`src/rtl/ti_sbox_sequencer.sv`:
```
// Serializes one shared 4-bit TI S-box datapath over a full shared state.
// Nibbles are issued one per cycle in order. A valid-tag pipe follows each
// nibble through the external S-box, so each result is captured the moment
// it emerges. Shares are only ever routed and are never combined.
module ti_sbox_sequencer #(
  parameter int NIBBLES  = 16,
  parameter int SHARES   = 2,
  parameter int SBOX_LAT = 2
) (
  input  logic                          clk,
  input  logic                          rst,
  input  logic                          start,
  input  logic [4*SHARES*NIBBLES-1:0]   state_in,
  output logic                          busy,
  output logic                          done,
  output logic [4*SHARES*NIBBLES-1:0]   state_out,
  output logic                          sbox_en,
  output logic [4*SHARES-1:0]           sbox_din,
  input  logic [4*SHARES-1:0]           sbox_dout
);
  localparam int CNT_W = $clog2(NIBBLES + 1);
  localparam int IDX_W = (NIBBLES > 1) ? $clog2(NIBBLES) : 1;

  localparam logic [1:0] S_IDLE  = 2'd0;
  localparam logic [1:0] S_RUN   = 2'd1;
  localparam logic [1:0] S_DRAIN = 2'd2;
  localparam logic [1:0] S_DONE  = 2'd3;

  // share-major layout: share s of nibble k sits at ((s*NIBBLES+k)*4 +: 4)
  typedef logic [SHARES-1:0][NIBBLES-1:0][3:0] state_t;
  typedef logic [SHARES-1:0][3:0]              nib_t;

  logic [1:0]          fsm_q, fsm_d;
  logic [CNT_W-1:0]    tx_cnt_q, tx_cnt_d;
  logic [CNT_W-1:0]    rx_cnt_q, rx_cnt_d;
  state_t              lat_q, lat_d;
  state_t              res_q, res_d;
  state_t              out_q, out_d;
  logic [SBOX_LAT-1:0] vld_pipe_q, vld_pipe_d;

  logic [IDX_W-1:0] tx_idx, rx_idx;
  nib_t             dout_n, din_n;
  logic             capture, last_cap;

  assign tx_idx   = tx_cnt_q[IDX_W-1:0];
  assign rx_idx   = rx_cnt_q[IDX_W-1:0];
  assign dout_n   = sbox_dout;
  assign capture  = vld_pipe_q[SBOX_LAT-1];
  assign last_cap = capture && (rx_cnt_q == CNT_W'(NIBBLES - 1));

  // issue mux: the current nibble only while RUN, all-zero otherwise
  always_comb begin
    din_n = '0;
    if (fsm_q == S_RUN)
      for (int s = 0; s < SHARES; s++) din_n[s] = lat_q[s][tx_idx];
  end

  assign sbox_din  = din_n;
  assign busy      = (fsm_q == S_RUN) || (fsm_q == S_DRAIN);
  assign sbox_en   = busy;
  assign done      = (fsm_q == S_DONE);
  assign state_out = out_q;

  // next-state: FSM, counters, tag pipe, result capture
  always_comb begin
    fsm_d      = fsm_q;
    tx_cnt_d   = tx_cnt_q;
    rx_cnt_d   = rx_cnt_q;
    lat_d      = lat_q;
    res_d      = res_q;
    out_d      = out_q;
    vld_pipe_d = vld_pipe_q << 1;
    vld_pipe_d[0] = (fsm_q == S_RUN);

    // A tag that leaves the pipe marks sbox_dout as holding result[rx_cnt].
    if (capture) begin
      for (int s = 0; s < SHARES; s++) res_d[s][rx_idx] = dout_n[s];
      rx_cnt_d = rx_cnt_q + CNT_W'(1);
    end

    case (fsm_q)
      S_IDLE: begin
        if (start) begin
          lat_d    = state_t'(state_in);
          tx_cnt_d = '0;
          rx_cnt_d = '0;
          fsm_d    = S_RUN;
        end
      end
      S_RUN: begin
        tx_cnt_d = tx_cnt_q + CNT_W'(1);
        if (tx_cnt_q == CNT_W'(NIBBLES - 1)) fsm_d = S_DRAIN;
      end
      S_DRAIN: begin
        // Publish with the final nibble merged in, so state_out is
        // already valid during the cycle in which done is high.
        if (last_cap) begin
          out_d = res_d;
          fsm_d = S_DONE;
        end
      end
      default: fsm_d = S_IDLE;
    endcase
  end

  // state registers; reset abandons any layer in flight
  always_ff @(posedge clk) begin
    if (rst) begin
      fsm_q      <= S_IDLE;
      tx_cnt_q   <= '0;
      rx_cnt_q   <= '0;
      lat_q      <= '0;
      res_q      <= '0;
      out_q      <= '0;
      vld_pipe_q <= '0;
    end else begin
      fsm_q      <= fsm_d;
      tx_cnt_q   <= tx_cnt_d;
      rx_cnt_q   <= rx_cnt_d;
      lat_q      <= lat_d;
      res_q      <= res_d;
      out_q      <= out_d;
      vld_pipe_q <= vld_pipe_d;
    end
  end
endmodule

```
`config.mk`:
```
export PLATFORM = asap7
export DESIGN_NAME = ti_sbox_sequencer
export DESIGN_NICKNAME = d
export VERILOG_FILES = /design/src/rtl/ti_sbox_sequencer.sv
export SDC_FILE = /design/constraint.sdc
export NUM_CORES = 1
export LEC_CHECK = 0
export ABC_CLOCK_PERIOD_IN_PS = 740
export BUFFER_PORTS_ARGS = -buffer_cell BUFx2_ASAP7_75t_R
export CORE_UTILIZATION = 60
export CORNER = TC
export CTS_CLUSTER_DIAMETER = 8
export DETAILED_ROUTE_END_ITERATION = 10
export GPL_TIMING_DRIVEN = 0
export PLACE_DENSITY_LB_ADDON = 0.12
export SLEW_MARGIN = 20
export SYNTH_ARGS = -nofsm -noshare
export SYNTH_HDL_FRONTEND = slang
export SYNTH_SLANG_ARGS = --single-unit
export TNS_END_PERCENT = 30
```
`constraint.sdc`:
```
# times in ps, capacitances in fF
create_clock -name clk -period 740 [get_ports clk]
set_input_delay 0 -clock clk [delete_from_list [all_inputs] [get_ports clk]]
set_output_delay 0 -clock clk [all_outputs]
set_load 2 [all_outputs]
```
=== Yosys cells after proc, flatten, opt, wreduce, memory -nomap -nowiden ===
Index checks and enable logic that the tools add are counted.
Widths: inputs -> output; s select.

* Bits in registers: 398
* Bits of input ports: 139

* Order comparisons: 3
* Reduce and logical (&&, ||, !) cells: 9
* Eq/ne operators: 8
* Add/subtract/negate cells: 2
* Mux-type cells: 19

{| class="wikitable"
|+ Operators with widths
! kind !! number
|-
| $bwmux 64 || 2
|-
| $mux 128 || 1
|-
| $bmux 4 s4 || 2
|-
| $mux 5 || 4
|-
| $demux 4 s4 || 1
|-
| $mux 4 || 3
|-
| $add 5x1->5 const B || 2
|-
| $eq 5x4->1 const B || 2
|-
| $lt 4x5->1 const B || 2
|-
| $pmux 5 s2 || 1
|-
| $mux 8 || 1
|-
| $mux 2 || 3
|-
| $pmux 2 s3 || 1
|-
| $reduce_and 2->1 || 3
|-
| $eq 2x2->1 const B || 2
|-
| $ge 4x1->1 const B || 1
|-
| $ne 2x2->1 const B || 2
|-
| $reduce_and 3->1 || 1
|-
| $eq 2x1->1 const B || 1
|-
| $logic_and 1x1->1 || 2
|-
| $logic_not 2->1 || 1
|-
| $ne 2x1->1 const B || 1
|-
| $reduce_bool 2->1 || 1
|-
| $logic_or 1x1->1 || 1
|}

=== Longest topological paths before layout ===
* Word-level depth: 6
* Gate-level depth with buffers: 8
* Mapped depth without buffers: 5

=== Worst setup path after synthesis ===
OpenSTA, ideal clock, no wires.

* Path type: register to register
* Start: reg fsm_q[0]
* End: reg out_q, in the netlist state_out[104]
* Buffers on the path: 3
* Setup time: 21.2 ps
* Cell stages (with the launch flop): 9
* Data required time: 718.8 ps
* Arrival time: 276.9 ps
* Setup slack: 441.9 ps
* Path through: DFFHQNx1 INVx1 OR4x1 BUFx2 OR2x2 BUFx2 BUFx2 AO21x1 AOI21x1

* Word-level cells in the longest chain between the ends: 2

{| class="wikitable"
|+ RTL lines
! element !! RTL line !! text
|-
| from (decl) || 33 || <nowiki>logic [1:0] fsm_q, fsm_d;</nowiki>
|-
| from (signal assigned) || 117 || <nowiki>fsm_q <= fsm_d;</nowiki>
|-
| $eq 2x2->1 || 81 || <nowiki>case (fsm_q)</nowiki>
|-
| $reduce_and 2->1 (no line) || - ||
|-
| to (signal assigned) || 122 || <nowiki>out_q <= out_d;</nowiki>
|-
| to (decl) || 38 || <nowiki>state_t out_q, out_d;</nowiki>
|}

Every way passes these cells.
A chain may end at the register's enable or synchronous reset.

=== Final worst setup path ===
* Start: reg tx_cnt_q[1]
* End: out sbox_din[1]

* Word-level cells in the longest chain between the ends: 3

{| class="wikitable"
|+ RTL lines
! element !! RTL line !! text
|-
| from (decl) || 34 || <nowiki>logic [CNT_W-1:0] tx_cnt_q, tx_cnt_d;</nowiki>
|-
| from (signal assigned) || 118 || <nowiki>tx_cnt_q <= tx_cnt_d;</nowiki>
|-
| $bmux 4 s4 || 55 || <nowiki>for (int s = 0; s < SHARES; s++) din_n[s] = lat_q[s][tx_idx];</nowiki>
|-
| $mux 4 (implied by the code) || 55 ||
|-
| $mux 8 || 54 || <nowiki>if (fsm_q == S_RUN)</nowiki>
|-
| to (decl) || 18 || <nowiki>output logic [4*SHARES-1:0] sbox_din,</nowiki>
|}

Every way passes these cells. The select of a mux whose other input is x is not followed.

==> impl.org <==
** Run status
- The flow ran to the end, and the final reports show no timing, DRC or antenna violations.

** Power and ir drop
- Standby leakage power :: 319 nW
- Worst IR Drop VDD :: 2250 uV
- PwrDens :: 4460 nW/um2
- The design draws 1.46 mW.

** Routing
- Number of DRC markers in iteration 0 :: 517
- Before antenna repair, the detailed router went through 6 iterations.
- Dividing the detail-routed via count by the number of cells gives 7.53.
- For this run, design rule violations remaining after detail routing come to 0.
- For this block, the via count after detailed routing is 22800.
- Mean routed wirelength per cell :: 2.62 um
- Total wirelength of the detailed-routed design :: 7940 um
- The count of nets left with antenna violations once routing finished came out at 0.

** Yosys
- Area share of fa/ha/maj cells after synthesis :: 0%
- Share of synthesized cell area in and, or, nand and nor gates :: 18.5%
- Cell types occupying the most area after synthesis :: DFFHQNx1_ASAP7_75t_R (47%), OA211x2_ASAP7_75t_R (13%), NAND2x1_ASAP7_75t_R (9.9%), BUFx2_ASAP7_75t_R (4.9%), INVx1_ASAP7_75t_R (4.1%)
- Of the post-synthesis cell area, the dominant cell type holds 46.9%.
- Summing the areas of all xor and xnor instances in the mapped netlist gives 0.199% of the synthesized area.
- For this run, the number of Yosys warnings is 1.
- Library cell with the highest instance count after synthesis :: DFFHQNx1_ASAP7_75t_R
- Seq/Total Area, Yosys :: 46.9%
- Cell type contributing the most total cell area after synthesis :: DFFHQNx1_ASAP7_75t_R
- Largest family of logic cells by synthesized area :: compound AO/OA/AOI/OAI gates
- Synth Flop Type :: DFFHQNx1_ASAP7_75t_R
- A synthesized cell averages 0.131 um2.
- Leading post-synthesis cells by instance count :: DFFHQNx1_ASAP7_75t_R (390), NAND2x1_ASAP7_75t_R (275), OA211x2_ASAP7_75t_R (273), INVx1_ASAP7_75t_R (226), BUFx2_ASAP7_75t_R (164)
- Flip-flop and latch count after synthesis :: 390
- Post-synth net total :: 1986
- Share of synthesized registers carrying an async set or reset :: 0%
- Number of distinct standard cells referenced by the synthesized netlist :: 32
- The cell count after synthesis came out at 1847.
- Complex-gate fraction of the synthesized area :: 25.0%
- Post-synthesis instance area :: 242 um2

** Timing
- Final critical path time including I/O delays and setup :: 445 ps
- Final max-slew violation count :: 0
- Total Neg Setup Slack :: 0 ps
- Share of the clock period used by the worst path after layout :: 60.1%
- Setup violations remaining at the end of the flow were counted as 0.
- Fmax :: 2.25 GHz
- At the pin with the least slew margin, the transition time is 96.2 ps.
- Worst slack on hold paths :: 6.73 ps
- Setup repair after global routing missed its margin :: no
- The number of hold violations in the final report came to 0.
- Clock skew :: 11.1 ps
- Headroom to the max-slew limit came out at 69.9%.

** Clock tree
- TritonCTS clock tree :: built
- In this run the number of H-tree levels came out at 2.
- Post-CTS repair timing setup buffer count :: 0
- Worst-Skew Late Latency :: 109 ps
- Clock Path Buffers :: 3
- CTS placed an instance of BUFx4_ASAP7_75t_R at the clock tree root.
- Clock tree synthesis found a total of 390 sinks.
- Clock slew at the register clock pins of the worst setup and hold paths :: 16 ps
- In this run, CTS created clock tree buffers numbering 46.

** Global route
- The first global-routing pass estimated 10200 um of wire.
- Entering global routing, the biggest net connects 13 pins.
- Global routing finished with a remaining overflow of 0.
- Combined global-route utilization of all metal layers :: 16.5%
- The via count of the first global-routing pass was 19200.

** Setup path
- In this run the worst path has a maximum fanout of 10.
- For the worst setup path, the data arrival time is 445 ps.
- Crit start category :: flop
- The worst setup path is captured at an output port.
- STA puts the critical path data required time at 740 ps.
- Worst setup path class :: reg2out

** Final layout
- Fillers :: 1583
- Cells fill 81.7% of the core in the end.
- Flip-flop and latch area :: 114 um2
- The finished cells cover 327 um2.
- Compared with the post-synthesis result, the final layout area differs by 34.9%.
- The final layout contains 2987 nets.
- Diode insertion count for antenna repair :: 0
- The post-route netlist has 56.9% of its cells at a drive strength greater than 1.
- Summing all multi-input logic gate instances after layout gives 106 um2.

** Place
- Port buffering added 269 buffers.
- Detailed placement finished with a half-perimeter wire length of 4300 um.
- Final RePlAce weighted congestion :: 0.586
- Placement-stage cell area :: 266 um2

** Die
- Initial standard-cell utilization of the core :: 60.5%
- Die H :: 22.1 um
- The die covers 488 um2.
- IO Count :: 278
- Placeable Area :: 400 um2
- In this run the core area contains 74 standard-cell rows.
- The floorplan step set the die width to 22.1 um.

** Flow run
- Max Cap Violations :: 0

** Hold path
- Hold Crit Class :: in2reg
==> cell usage in the layout (no fill, tap or decap), drive strengths merged, types with 2 or more instances in the layout <==
cell type	instances
BUF	1200
DFFHQN	390
NAND2	275
OA211	273
INV	228
AO21	106
OA21	95
NOR2	77
AOI21	57
AND2	53
OR3	48
OR4	19
AND3	12
AOI22	10
OR2	9
AND5	5
AND4	5
AO22	3
AO32	3
XOR2	2
==> registers in the layout, summed over array words and instances (netlist names) <==
| register | count |
|---|---|
| state_out | 128 |
| tx_cnt_q | 5 |
| res_q | 120 |
| vld_pipe_q | 2 |
| lat_q | 128 |
| fsm_q | 2 |
| rx_cnt_q | 5 |
==> power breakdown <==
part | switching (mW) | internal, mW | leakage (nW) | total [mW]
clock | 0.229 | 0.263 | 14.0 | 0.491
sequential | 0.0242 | 0.666 | 86.3 | 0.691
combinational | 0.131 | 0.145 | 219 | 0.277
total | 0.384 | 1.07 | 319 | 1.46
==> cells by family (layout without fill, tap and decap cells) <==
family | Yosys count | in the layout
AOI/OAI and AO/OA | 553 | 553
buffers and inverters | 396 | 1428
DFF | 390 | 390
xor gates and xnor gates | 3 | 3
and+or+nand+nor | 505 | 505
==> cell type report <==
| class | count | area share (%) |
|---|---|---|
| Multi-Input combinational cell | 1061 | 32.4 |
| Sequential cell | 390 | 34.8 |
| Timing Repair Buffer | 953 | 21.2 |
| Tap cell | 148 | 1.32 |
| Inverter | 226 | 3.02 |
| Clock inverter | 2 | 0.0580 |
| Clock buffer | 77 | 3.27 |
| Buffer | 170 | 3.91 |
==> critical path: stages (launching register included) <==
cell,delay [ps]
DFFHQNx1_ASAP7_75t_R,60
INVx1_ASAP7_75t_R,42
BUFx2_ASAP7_75t_R,59
AND2x2_ASAP7_75t_R,54
OA211x2_ASAP7_75t_R,50
AO21x1_ASAP7_75t_R,26
OAI22x1_ASAP7_75t_R,15
BUFx2_ASAP7_75t_R,25
==> stage by stage <==
step / worst slack [ps] / cells
global placement: 397 / 2264
finish: 295 / 3027
detailed placement: 396 / 2264
global route: 291 / 3027
floorplan: 442 / 1847
CTS: 313 / 2812
==> what timing repair did <==
action                                 in CTS  in global routing
hold buffers                              469                215
endpoints found under the hold margin     334                109
resized for setup                           0                  0
==> layer usage <==
metal | wire length, um | share of wire (%) | track usage (%)
M4 | 1170 | 15 | 4.71
M7 | 17 | 0.21 | 0
M5 | 468 | 5.9 | 4.04
M2 | 2390 | 30 | 35.5
M6 | 11 | 0.14 | 0
M3 | 3880 | 49 | 35.6
==> path summary, 6_finish.rpt <==
kind | cells past startpoint | slack (ps) | from | endpoint
setup / recovery | 7 | 295 | tx_cnt_q[1]$_SDFFE_PP0P_ | sbox_din[1]
hold / removal | 7 | 7 | sbox_dout[3] | state_out[43]$_SDFFE_PP0P_
setup reg to reg | 7 | 384 | fsm_q[0]$_SDFFE_PP0P_ | state_out[23]$_SDFFE_PP0P_
hold reg to reg | 1 | 53 | vld_pipe_q[0]$_SDFF_PP0_ | vld_pipe_q[1]$_SDFF_PP0_
Note: power is estimated with default switching activity, not from simulation.
